<file path="src/rtl/fetch_pkg.sv">
// Shared definitions for the fetch stage and its consumers.
// Provides the 8-phase instruction-cycle encoding (A1..X3) and the datapath
// widths used by fetch_unit, program_counter and Control_Unit.
package fetch_pkg;

    localparam int unsigned PC_W     = 12;
    localparam int unsigned NIBBLE_W = 4;
    localparam int unsigned PHASE_W  = 3;
    localparam int unsigned INSTR_W  = 2 * NIBBLE_W;

    typedef enum logic [PHASE_W-1:0] {
        A1 = 3'd0,
        A2 = 3'd1,
        A3 = 3'd2,
        M1 = 3'd3,
        M2 = 3'd4,
        X1 = 3'd5,
        X2 = 3'd6,
        X3 = 3'd7
    } phase_e;

    // Successor phase; X3 wraps back to A1 through the natural 3-bit overflow.
    function automatic phase_e next_phase(input phase_e p);
        logic [PHASE_W-1:0] n;
        n = p + PHASE_W'(1);
        return phase_e'(n);
    endfunction

endpackage

</file>
<file path="src/rtl/program_counter.sv">
// 12-bit program counter with stall, increment and load.
// Ports:
//   clk, rst_n   clock and asynchronous active-low reset (loads RESET_PC)
//   hold         freezes the counter; overrides load and inc
//   inc          advance by one, modulo 2^PC_W
//   load         replace with load_value; has priority over inc
//   load_value   load target
//   pc           current counter value
module program_counter
    import fetch_pkg::*;
#(
    parameter logic [PC_W-1:0] RESET_PC = 12'h000
) (
    input  logic            clk,
    input  logic            rst_n,
    input  logic            hold,
    input  logic            inc,
    input  logic            load,
    input  logic [PC_W-1:0] load_value,
    output logic [PC_W-1:0] pc
);

    logic [PC_W-1:0] pc_q;
    logic [PC_W-1:0] pc_d;

    // Next-value select: hold > load > inc > keep.
    always_comb begin
        pc_d = pc_q;
        if (!hold) begin
            if (load) begin
                pc_d = load_value;
            end else if (inc) begin
                pc_d = pc_q + PC_W'(1);
            end
        end
    end

    always_ff @(posedge clk or negedge rst_n) begin
        if (!rst_n) begin
            pc_q <= RESET_PC;
        end else begin
            pc_q <= pc_d;
        end
    end

    assign pc = pc_q;

endmodule

</file>
<file path="src/rtl/fetch_unit.sv">
// Instruction-fetch and cycle-timing stage of the 4004 core.
// Sequences the A1..X3 phases, drives PC nibbles onto the bus in A1-A3,
// assembles {OPR, OPA} from the M1/M2 bus reads and strobes it in X1.
// Ports:
//   clk_2, reset          clock and asynchronous active-low reset
//   data_in               ROM nibble (OPR in M1, OPA in M2)
//   hold                  stall; freezes every register
//   jump_load, jump_addr  branch target, taken only when leaving X3
//   data_out, data_out_en address nibble and bus drive enable
//   sync                  high in X3
//   instruction           assembled opcode, instruction_valid strobes in X1
//   cycle_state, pc       current phase and program counter
module fetch_unit
    import fetch_pkg::*;
#(
    parameter logic [PC_W-1:0] RESET_PC = 12'h000
) (
    input  logic                clk_2,
    input  logic                reset,
    input  logic [NIBBLE_W-1:0] data_in,
    input  logic                hold,
    input  logic                jump_load,
    input  logic [PC_W-1:0]     jump_addr,
    output logic [NIBBLE_W-1:0] data_out,
    output logic                data_out_en,
    output logic                sync,
    output logic [INSTR_W-1:0]  instruction,
    output logic                instruction_valid,
    output logic [PHASE_W-1:0]  cycle_state,
    output logic [PC_W-1:0]     pc
);

    phase_e               state_q, state_d;
    logic [NIBBLE_W-1:0]  opr_q, opr_d;
    logic [INSTR_W-1:0]   instr_q, instr_d;
    logic                 pc_inc;
    logic                 pc_load;

    // Phase sequencing and fetch datapath updates; everything freezes under hold.
    always_comb begin
        state_d = state_q;
        opr_d   = opr_q;
        instr_d = instr_q;
        pc_inc  = 1'b0;
        pc_load = 1'b0;
        if (!hold) begin
            state_d = next_phase(state_q);
            case (state_q)
                M1: opr_d = data_in;
                M2: begin
                    instr_d = {opr_q, data_in};
                    pc_inc  = 1'b1;
                end
                X3: pc_load = jump_load;
                default: ;
            endcase
        end
    end

    always_ff @(posedge clk_2 or negedge reset) begin
        if (!reset) begin
            state_q <= A1;
            opr_q   <= '0;
            instr_q <= '0;
        end else begin
            state_q <= state_d;
            opr_q   <= opr_d;
            instr_q <= instr_d;
        end
    end

    program_counter #(
        .RESET_PC (RESET_PC)
    ) u_pc (
        .clk        (clk_2),
        .rst_n      (reset),
        .hold       (hold),
        .inc        (pc_inc),
        .load       (pc_load),
        .load_value (jump_addr),
        .pc         (pc)
    );

    // Bus address nibble, low nibble first.
    always_comb begin
        data_out = '0;
        case (state_q)
            A1: data_out = pc[3:0];
            A2: data_out = pc[7:4];
            A3: data_out = pc[11:8];
            default: ;
        endcase
    end

    assign data_out_en       = (state_q == A1) || (state_q == A2) || (state_q == A3);
    assign sync              = (state_q == X3) && !hold;
    assign instruction_valid = (state_q == X1) && !hold;
    assign instruction       = instr_q;
    assign cycle_state       = state_q;

endmodule
</file>
<file path="config.mk">
export PLATFORM = ihp-sg13g2
export DESIGN_NAME = fetch_unit
export DESIGN_NICKNAME = d
export VERILOG_FILES = /design/src/rtl/fetch_pkg.sv /design/src/rtl/program_counter.sv /design/src/rtl/fetch_unit.sv
export SDC_FILE = /design/constraint.sdc
export NUM_CORES = 1
export LEC_CHECK = 0
export BUFFER_PORTS_ARGS = -buffer_cell sg13g2_buf_4
export CAP_MARGIN = 0
export CORE_ASPECT_RATIO = 0.8
export CORE_MARGIN = 35
export CORE_UTILIZATION = 30
export DETAILED_ROUTE_END_ITERATION = 10
export PLACE_DENSITY = 0.59
export SLEW_MARGIN = 25
export SYNTH_ARGS = -nofsm -noshare
export SYNTH_HDL_FRONTEND = slang
export SYNTH_SLANG_ARGS = --single-unit
</file>
<file path="constraint.sdc">
create_clock -name clk_2 -period 0.9 [get_ports clk_2]
set_input_delay 0 -clock clk_2 [delete_from_list [all_inputs] [get_ports clk_2]]
set_output_delay 0 -clock clk_2 [all_outputs]
set_load 0.01 [all_outputs]
</file>
==> results by group, run 1 <==
Critical path
  • Reg2reg path depth: 7
  • Critical Path AT: 1.02 ns
  • FF-to-FF End: u_pc.pc[5]$_DFFE_PN0P_
  • Crit path capture type: register
  • CP Class: reg2reg
  • Reg2Reg Setup Slack: -0.05 ns
  • Required @ worst endpoint: about 0.96 ns
  • Worst Setup EP: u_pc.pc[5]$_DFFE_PN0P_
  • Reg2reg start: cycle_state[0]$_DFFE_PN0N_
  • Critical Path Source: cycle_state[0]$_DFFE_PN0N_
  • Startpoint types: register
  • Worst Path Max Fanout: 7

STA
  • Actual slew at the worst max-slew pin: 0.265 ns
  • Final WS setup: -0.0538 ns
  • WHS: roughly 0.0047 ns
  • RSZ-0062 raised after global routing: yes
  • Slew Viols, Final: 0
  • Rel. slew slack: 89.4%
  • Setup violations, final: 19
  • Period minus WS final: around 0.95 ns
  • Final setup TNS: -0.419 ns
  • Skew final: around 0.011 ns
  • Max Freq: ~1000 MHz
  • Final critical-path share of the clock period: 106%
  • Max-fanout violation count: 0
  • Final hold viol count: 0

Route
  • DR iter-0 viols: 63
  • DRT antenna net count: 0
  • DRT Metal2 WL: just over 4 mm
  • DR WL Metal3: between 3 and 4 mm
  • Vias per std cell: between 5 and 6
  • Vias: around 1500
  • DRT Pass-1 Iters: 4
  • DR WL/cell: between 20 and 30 um
  • Metal4 WL: approximately 90 um
  • Drt drc: 0
  • Total wire length: between 7 and 8 mm

Global route
  • Vias in the first global route: between 1500 and 2000
  • Largest net degree at the start of global routing: 9
  • Overflow after GRT: 0
  • First-pass GRT wire length: about 11 mm
  • Metal2 Use GR: a little under 9%
  • Initial antenna violation count: 0
  • Metal3 GRT Util: ~6.3%
  • GR peak layer: Metal2
  • Metal4 Usage GRT: 0%
  • GRT Total Usage: under 10%

Power
  • Seq pwr share: around 43%
  • Total internal power: roughly 4.4 mW
  • Clock power frac: approximately 7.9%
  • Comb pwr share: 49.1%
  • Net switching power: between 1.5 and 2 mW
  • Total power draw: ~6.3 mW
  • Sw Ratio: just under 30%
  • Pwr per Cell Area: roughly 1400 nW/um2
  • LEAKAGE: ~290 nW
  • VDD IR-drop max: roughly 11 mV

Final layout
  • Fin nets: between 200 and 300
  • Final Instance Count excl. Fillers: 272
  • Share of layout cells above drive strength 1: between 40% and 50%
  • Syn-to-layout area delta: 62.1%
  • Antenna fix cells: 0

Floorplan
  • DIE WIDTH: roughly 180 um
  • Die Height: 155 um
  • # IOs: 50
  • # Taps: 0
  • # rows: 21
  • Core ar.: approximately 8400 um2
  • Die footprint: 27300 um2
  • Initial Utilization: between 30% and 40%

CTS
  • Clock tree buffer depth: 2
  • Clock Sinks: 27
  • TritonCTS clock tree: done
  • Num CTS Buffers: 5
  • Depth of the CTS H-tree: 2
  • CTS clock-pin slew for the worst setup and hold paths: approximately 0.06 ns
  • CTS Root Cell: buf_4
  • Clock Latency Late Sink: approximately 0.20 ns

Synthesis
  • Seq cells post-synth: 27
  • Most numerous cell in the Yosys netlist: dfrbpq_1
  • Top_reg_cell synth: dfrbpq_1
  • Post-synthesis cell type count: 32
  • Syn nets: around 180
  • Gate Count Post-Synth: about 160
  • Post-Synthesis Cell Area: 2700 um2
  • Area share of the largest cell type after synthesis: 49.0%
  • Commonest cells post-synth: 27 x dfrbpq_1, 16 x mux2_1, 14 x nor2_1
  • Synthesized area per cell: approximately 17 um2
  • Synth area leader: dfrbpq_1
  • YS warnings: 1
  • Largest cells by area after synthesis: dfrbpq_1 49%, mux2_1 11%, nand3_1 4.4%, a22oi_1 4.0%, nor2_1 3.8%
  • Sequential cell area fraction in the yosys report: 49.0%

Placed design
  • IO buf count: between 40 and 50
  • GP Congestion: 0.504
  • Placed cells: roughly 250
  • Detail Placement HPWL: between 6 and 7 mm

Min path
  • Worst Hold Class: in2reg
  • Cells on Worst Hold Path: 3

Status
  • Status: finished with violations
  • Failing checks: negative setup slack

Run
  • Max-cap viol count: 0
## sequential cells by signal, indices dropped and copies added, names as in the netlist
register	count
opr_q	4
u_pc.pc	12
cycle_state	3
instruction	8
## cell families (layout without fill, tap and decap cells)
kind of cell	Yosys count	after routing	synth area share, %
and+or+nand+nor	65	65	22.7
DFF	27	27	49.0
muxes	18	18	12.2
xor gates and xnor gates	4	4	2.15
AOI/OAI and AO/OA	24	24	9.39
buffers and inverters	17	134	4.57
## worst min path at each step
stage / slack, ns / start / end
after detailed placement: 0.16 / jump_addr[0] / u_pc.pc[0]$_DFFE_PN0P_
after floorplan: 0.08 / hold / cycle_state[0]$_DFFE_PN0N_
after global placement: 0.16 / jump_addr[0] / u_pc.pc[0]$_DFFE_PN0P_
after global routing: -0.002 / jump_addr[1] / u_pc.pc[1]$_DFFE_PN0P_
after CTS: 0.002 / jump_addr[1] / u_pc.pc[1]$_DFFE_PN0P_
final: 0.005 / jump_addr[1] / u_pc.pc[1]$_DFFE_PN0P_
## per-stage QoR
stage               cell area (um2)  util, %  worst slack [ns]
finish                         4380     52.3           -0.0538
global route                   4380     52.3            -0.105
CTS                            4270     51.0           -0.0354
detailed placement             3800     45.3           -0.0549
global placement               3800     45.3           -0.0612
floorplan                      2750        -           -0.0999
## layer usage
layer / part of all wire [%] / vias to the layer above
Metal1: - / 810
Metal2: 53 / 676
Metal3: 46 / 18
Metal4: 1.2 / 0
Metal5: 0 / -
## repair_timing
action,CTS,global route
pin swaps,18,17
resized for setup,39,16
setup endpoints to repair,28,30
hold endpoints to repair,12,0
setup buffers,8,2
hold buffers,8,0
## worst max-delay path, stage by stage (launching register included)
cell,delay [ns]
dfrbpq_2,0.23
buf_8,0.09
nor2_2,0.07
nand2_2,0.09
buf_8,0.11
buf_8,0.08
nand3_1,0.05
nand4_1,0.10
## final cells by class
cell class,count,area (um2)
multi-input combinational,111,1320
clock buffer,7,87.1
inverter,12,88.9
clock inverter,1,5.44
sequential,27,1340
fill,486,4000
timing repair buffer,114,1540
## power by group through the flow
stage / logic [mW] / registers (mW) / clock network (mW)
after floorplan: 1.02 / 2.83 / 0
after global placement: 2.62 / 2.68 / 0
after detailed placement: 2.62 / 2.69 / 0
after CTS: 2.97 / 2.70 / 0.519
after global routing: 3.36 / 2.76 / 0.556
final: 3.09 / 2.71 / 0.500
## cell usage in the layout (no fill, tap or decap), types with 3 or more instances in the layout
cell type,netlist,routed
buf_4,0,56
buf_1,1,28
dfrbpq_1,27,20
mux2_1,16,16
buf_8,1,15
buf_2,3,14
nand3_1,13,13
a22oi_1,10,10
inv_1,12,10
nor2_1,14,9
o21ai_1,8,8
dlygate4sd3_1,0,8
dfrbpq_2,0,7
nand2_2,1,6
nand4_1,6,6
nor2_2,0,5
nand2_1,10,5
nor3_2,3,5
xnor2_1,4,4
nor3_1,5,3
and2_1,3,3
Note: power is estimated with default switching activity, not from simulation.
==> run 2: changes to the inputs <==
--- a/config.mk
+++ b/config.mk
@@ -5,13 +5,14 @@
 export SDC_FILE = /design/constraint.sdc
 export NUM_CORES = 1
 export LEC_CHECK = 0
-export BUFFER_PORTS_ARGS = -buffer_cell sg13g2_buf_4
+export ABC_AREA = 1
 export CAP_MARGIN = 0
 export CORE_ASPECT_RATIO = 0.8
 export CORE_MARGIN = 35
 export CORE_UTILIZATION = 30
 export DETAILED_ROUTE_END_ITERATION = 10
-export PLACE_DENSITY = 0.59
+export DONT_BUFFER_PORTS = 1
+export PLACE_DENSITY = 0.52
 export SLEW_MARGIN = 25
 export SYNTH_ARGS = -nofsm -noshare
 export SYNTH_HDL_FRONTEND = slang
==> results by group, run 2 <==
Status
  • Status: finished with violations
  • Failing checks: negative setup slack

STA
  • Max Freq: 904 MHz
  • Actual slew at the worst max-slew pin: approximately 0.24 ns
  • Max-fanout violation count: 0
  • RSZ-0062 raised after global routing: yes
  • Slew Viols, Final: 0
  • Setup violations, final: 17
  • Final hold viol count: 0
  • Skew final: around 0.008 ns
  • Final WS setup: -0.206 ns
  • Final critical-path share of the clock period: 123%
  • Period minus WS final: ~1.1 ns
  • Final setup TNS: -1.25 ns
  • Rel. slew slack: around nine tenths

Global route
  • Initial antenna violation count: 0
  • GRT Total Usage: between 3 and 4%
  • Largest net degree at the start of global routing: 28
  • First-pass GRT wire length: just over 10 mm
  • Vias in the first global route: approximately 1400
  • Overflow after GRT: 0

Placed design
  • Detail Placement HPWL: around 5.4 mm
  • DP Area: between 2000 and 3000 um2
  • Placed cells: roughly 190
  • IO buf count: 0
  • GP Congestion: about 0.51
  • Pre-CTS setup slack: -0.217 ns

Critical path
  • Critical Path AT: around 1.2 ns
  • Slowest stage delay, CP: around 0.21 ns
  • Startpoint types: register
  • CP Class: reg2reg
  • Reg2reg start: u_pc.pc[2]$_DFFE_PN0P_
  • Critical Path Source: u_pc.pc[2]$_DFFE_PN0P_
  • Required @ worst endpoint: between 0.9 and 1 ns
  • Slowest CP cell: dfrbpq_2
  • FF-to-FF End: u_pc.pc[11]$_DFFE_PN0P_
  • Reg2Reg Setup Slack: -0.21 ns
  • Worst Setup EP: u_pc.pc[11]$_DFFE_PN0P_
  • Worst Path Max Fanout: 4
  • CP Cell Sequence: inv_4 > nor3_2 > nand4_1 > nor3_2 > nand3_1 > nand2b_2 > nand3_1 > nand2_1
  • Reg2reg path depth: 8
  • Crit path capture type: register

CTS
  • CTS Root Cell: buf_4
  • Clock Sinks: 27
  • Depth of the CTS H-tree: 2
  • Clock tree buffer depth: 2
  • TritonCTS clock tree: done
  • CTS clock-pin slew for the worst setup and hold paths: around 0.06 ns
  • Clock Latency Late Sink: approximately 0.2 ns
  • Num CTS Buffers: 5

Final layout
  • Fillers: roughly 440
  • Final Instance Count excl. Fillers: 226
  • Antenna fix cells: 0
  • Final instance area: around 3600 um2
  • Most common cell after layout, fill and taps aside: buf_1
  • Largest register FFs: 12
  • Share of layout cells above drive strength 1: 30.5%
  • Commonest non-fill, non-tap cells in the layout: 37 x buf_1, 20 x dfrbpq_1, 18 x dlygate4sd3_1, 16 x o21ai_1
  • Fin nets: 245
  • Syn-to-layout area delta: 46.6%

Floorplan
  • # rows: 20
  • DIE WIDTH: roughly 170 um
  • # Taps: 0
  • Die Height: roughly 150 um
  • Die footprint: between 20000 and 30000 um2
  • Core ar.: ~7600 um2
  • Initial Utilization: about a third
  • # IOs: 50

Power
  • Total power draw: between 5 and 6 mW
  • VDD IR-drop max: 12.3 mV
  • LEAKAGE: about 280 nW
  • Pwr per Cell Area: 1460 nW/um2

Synthesis
  • Post-Synthesis Cell Area: ~2400 um2
  • Sequential cell area fraction in the yosys report: 54.3%
  • Most numerous cell in the Yosys netlist: dfrbpq_1
  • YS warnings: 1
  • Seq cells post-synth: 27
  • Synthesized area per cell: 16.4 um2
  • Syn nets: between 150 and 200
  • Area share of the largest cell type after synthesis: 54.3%
  • Synth area leader: dfrbpq_1
  • Top_reg_cell synth: dfrbpq_1
  • Commonest cells post-synth: 27 x dfrbpq_1, 20 x nand2_1, 16 x o21ai_1
  • Largest cells by area after synthesis: dfrbpq_1 54%, nand2_1 6.0%, o21ai_1 6.0%, nand3_1 4.5%, a22oi_1 4.0%
  • Post-synthesis cell type count: 22
  • Gate Count Post-Synth: about 150

Route
  • Vias: roughly 1400
  • Total wire length: between 7 and 8 mm
  • DRT antenna net count: 0
  • DR iter-0 viols: roughly 110
  • DRT Pass-1 Iters: 4
  • Vias per std cell: about 6
  • Drt drc: 0
  • DR WL/cell: roughly 32 um

Min path
  • Worst Hold Class: in2reg

Run
  • Max-cap viol count: 0
run 2: cell types whose count changed after synthesis, sizes merged, moves of 2 or more:
cell   previous run  this run
mux2             18         4
nand2            11        21
o21ai             8        16
a21oi             3        10
inv              12        16
nand4             6         2
and2              3         0
nor2             14        11
a21o              2         0
buf               5         3
xnor2             4         6
run 2: timing repair:
action,in CTS,in global routing
pin swaps,10,9
gates resized for setup,38,13
setup buffers,6,5
hold buffers,18,0
setup endpoints to repair,23,37
hold endpoints to repair,50,0
run 2: critical path, delay by kind of cell (launching register included):
| family | cells | cell delay [ns] |
|---|---|---|
| buffers and inverters | 1 | 0.03 |
| flip-flops | 1 | 0.21 |
| AND/OR/NAND/NOR | 7 | 0.75 |
run 2: area by class of cell:
| type | instances | area [um2] | share of cell area, % |
|---|---|---|---|
| Timing Repair Buffer | 72 | 900 | 25.2 |
| Clock inverter | 1 | 5.44 | 0.152 |
| Clock buffer | 7 | 87.1 | 2.44 |
| Inverter | 16 | 122 | 3.40 |
| Multi-Input combinational cell | 103 | 1120 | 31.4 |
| Sequential cell | 27 | 1340 | 37.4 |
run 2: worst min-delay path by stage:
stage                          from                          to  cells past startpoint
after floorplan                hold                        sync                      1
after global placement         hold  cycle_state[1]$_DFFE_PN0N_                      1
after detailed placement       hold  cycle_state[1]$_DFFE_PN0N_                      1
after CTS                 jump_load      u_pc.pc[0]$_DFFE_PN0P_                      5
after global routing           hold  cycle_state[2]$_DFFE_PN0N_                      3
final                          hold  cycle_state[2]$_DFFE_PN0N_                      3
run 2: where the power goes:
group,switching (mW),total [mW],internal [mW]
combinational,1.05,1.96,0.905
sequential,0.346,2.74,2.40
clock,0.275,0.510,0.234
run 2: logic make-up after synthesis:
family                 after synthesis  share of synthesized area (%)
AO/OA/AOI/OAI                       35                           13.7
buffers and inverters               19                           5.06
flip-flops                          27                           54.3
XOR/XNOR                             6                           3.57
AND/OR/NAND/NOR                     58                           20.4
multiplexers                         4                           2.98
run 2: through the flow:
step	utilization [%]	hold WS (ns)
final	47.1	0.0591
after global routing	47.1	0.0634
after CTS	45.4	0.0589
after detailed placement	36.9	0.0894
after global placement	36.9	0.0858
after floorplan	-	0.0349
run 2: layer usage:
layer / share of wire [%] / GRT usage (%) / wire length [um] / up-vias
Metal4: 1.4 / 0 / 103 / 2
Metal5: 0.014 / 0 / 1 / -
Metal1: - / - / - / 687
Metal2: 58 / 9.70 / 4120 / 646
Metal3: 41 / 5.29 / 2930 / 24
==> run 3: changes to the inputs <==
--- a/config.mk
+++ b/config.mk
@@ -7,12 +7,11 @@
 export LEC_CHECK = 0
 export ABC_AREA = 1
 export CAP_MARGIN = 0
-export CORE_ASPECT_RATIO = 0.8
 export CORE_MARGIN = 35
-export CORE_UTILIZATION = 30
+export CORE_UTILIZATION = 55
 export DETAILED_ROUTE_END_ITERATION = 10
 export DONT_BUFFER_PORTS = 1
-export PLACE_DENSITY = 0.52
+export PLACE_DENSITY = 0.83
 export SLEW_MARGIN = 25
 export SYNTH_ARGS = -nofsm -noshare
 export SYNTH_HDL_FRONTEND = slang
==> results by group, run 3 (synthesized netlist as in run 2, its figures left out) <==
Route
  • DR WL Metal3: between 2 and 3 mm
  • DRT Metal2 WL: 4.25 mm
  • Total wire length: 7.61 mm
  • Vias per std cell: ~6.3
  • Vias: about 1400
  • DR iter-0 viols: 112
  • Highest Signal Layer: Metal4
  • Metal4 WL: ~380 um
  • Drt drc: 0
  • DRT antenna net count: 0
  • DR WL/cell: 33.5 um
  • DRT Pass-1 Iters: 4

Final layout
  • Core Util, Final: slightly below 90%
  • Syn-to-layout area delta: 45.5%
  • Largest register FFs: 12
  • Most common cell after layout, fill and taps aside: buf_1
  • Commonest non-fill, non-tap cells in the layout: 38 x buf_1, 20 x dfrbpq_1, 19 x dlygate4sd3_1, 16 x o21ai_1, 14 x nand2_1
  • Share of layout cells above drive strength 1: about 30%
  • Fillers: 120
  • Multi-input logic area: roughly 1100 um2
  • Fin nets: 246
  • Antenna fix cells: 0
  • Final instance area: 3550 um2
  • Seq. cell area: roughly 1300 um2

Critical path
  • CP Class: reg2reg
  • Startpoint types: register
  • Critical Path AT: between 1 and 1.5 ns
  • Slowest stage delay, CP: about 0.22 ns
  • Crit path capture type: register
  • Required @ worst endpoint: approximately 1.0 ns
  • CP Cell Sequence: nand2_2 > nor3_2 > nand4_1 > nor3_2 > nand3_1 > buf_2 > buf_1 > nand2_2 > o21ai_1
  • Slowest CP cell: dfrbpq_2
  • Crit path max-delay family: simple AND/OR/NAND/NOR gates
  • Worst Path Max Fanout: 4
  • Worst Path Buf+Inv: 2

CTS
  • Clock Latency Late Sink: around 0.22 ns
  • TritonCTS clock tree: done
  • Clock tree buffer depth: 2
  • Num CTS Buffers: 5
  • Clock Sinks: 27
  • CTS clock-pin slew for the worst setup and hold paths: approximately 0.090 ns
  • Depth of the CTS H-tree: 2
  • CTS Root Cell: buf_2

Power
  • Sw Ratio: about a third
  • VDD IR-drop max: 8.47 mV
  • Seq pwr share: a little over half
  • Total power draw: about 5.2 mW
  • Pwr per Cell Area: about 1500 nW/um2
  • Clock power frac: 7.9%
  • Net switching power: between 1.5 and 2 mW
  • Total internal power: 3.42 mW
  • Comb pwr share: slightly below 40%
  • LEAKAGE: 64.4 nW

Global route
  • GRT Total Usage: 5.22%
  • Overflow after GRT: 0
  • Largest net degree at the start of global routing: 28
  • Initial antenna violation count: 0
  • Vias in the first global route: between 1000 and 1500
  • First-pass GRT wire length: 10.3 mm

STA
  • Max-fanout violation count: 0
  • Actual slew at the worst max-slew pin: between 0.2 and 0.25 ns
  • Max Freq: 833 MHz
  • Final WS setup: -0.300 ns
  • Setup violations, final: 24
  • Skew final: around 0.0075 ns
  • Final setup TNS: -2.79 ns
  • Final hold viol count: 0
  • Rel. slew slack: between 90% and 100%
  • Period minus WS final: 1.20 ns
  • RSZ-0062 raised after global routing: yes
  • Slew Viols, Final: 0
  • Final critical-path share of the clock period: 133%
  • WHS: between 0.02 and 0.025 ns

Run
  • Max-cap viol count: 0

Floorplan
  • Initial Utilization: between 60 and 70%
  • # IOs: 50
  • Die footprint: 18600 um2
  • Core ar.: 4010 um2
  • Die Height: approximately 140 um
  • # Taps: 0
  • # rows: 16
  • DIE WIDTH: about 140 um

Status
  • Status: finished with violations
  • Failing checks: negative setup slack

Min path
  • Worst Hold Class: in2reg

Placed design
  • Detail Placement HPWL: approximately 5.2 mm
  • DP Area: 2790 um2
  • GP Congestion: about 0.57
  • IO buf count: 0
==> run 3: cell count changes in the layout (fill, tap and decap cells not counted), moves of 2 or more <==
| cell | delta |
|---|---|
| nand2_1 | +2 |
| nand2_2 | -2 |
| buf_4 | -3 |
| buf_8 | -2 |
| inv_2 | +2 |
| buf_2 | +4 |
==> run 3: final cells by class <==
cell class	count	area share (%)
inverter	16	3.38
clock inverter	1	0.154
clock buffer	7	1.69
timing repair buffer	73	25.3
multi-input combinational	103	31.8
sequential	27	37.7
==> run 3: routing by layer <==
layer	vias to the layer above	track usage [%]
Metal3	73	7.17
Metal4	0	0.320
Metal2	667	14.2
Metal1	687	-
Metal5	-	0
==> run 3: what timing repair did <==
action | 4_1_cts | 5_1_grt
gates resized for setup | 37 | 11
endpoints found under the setup margin | 19 | 28
pin swaps | 9 | 7
hold buffers | 19 | 0
setup buffers | 26 | 5
endpoints found under the hold margin | 50 | 0
==> run 3: path summary, 6_finish.rpt <==
| kind | from | to | slack (ns) | cells after the start |
|---|---|---|---|---|
| max reg2reg | u_pc.pc[0]$_DFFE_PN0P_ | u_pc.pc[10]$_DFFE_PN0P_ | -0.30 | 9 |
| min reg2reg | opr_q[1]$_DFFE_PN0P_ | opr_q[1]$_DFFE_PN0P_ | 0.31 | 2 |
| max | u_pc.pc[0]$_DFFE_PN0P_ | u_pc.pc[10]$_DFFE_PN0P_ | -0.30 | 9 |
| min | hold | u_pc.pc[0]$_DFFE_PN0P_ | 0.02 | 4 |
| min in group asynchronous | reset | u_pc.pc[3]$_DFFE_PN0P_ | 0.34 | 1 |
| max in group asynchronous | reset | opr_q[0]$_DFFE_PN0P_ | 0.09 | 3 |
==> run 3: per-stage QoR <==
stage          std cells  setup WS, ns
2_1_floorplan        149        -0.273
3_3_place_gp         183        -0.102
3_5_place_dp         183        -0.195
4_1_cts              220        -0.205
5_1_grt              227        -0.374
6_report             227        -0.300
==> run 3: worst register-to-register path, stage delays in order (launching register included) <==
cell      delay (ns)
dfrbpq_2        0.22
nand2_2         0.06
nor3_2          0.11
nand4_1         0.17
nor3_2          0.17
nand3_1         0.10
buf_2           0.11
buf_1           0.08
nand2_2         0.04
o21ai_1         0.05
==> run 3: power by group through the flow <==
stage,registers (mW),clock network (mW),logic [mW]
5_1_grt,2.80,0.450,2.16
2_1_floorplan,2.79,0,0.775
6_report,2.74,0.406,2.01
3_5_place_dp,2.76,0,1.47
3_3_place_gp,2.73,0,1.40
4_1_cts,2.75,0.406,1.87
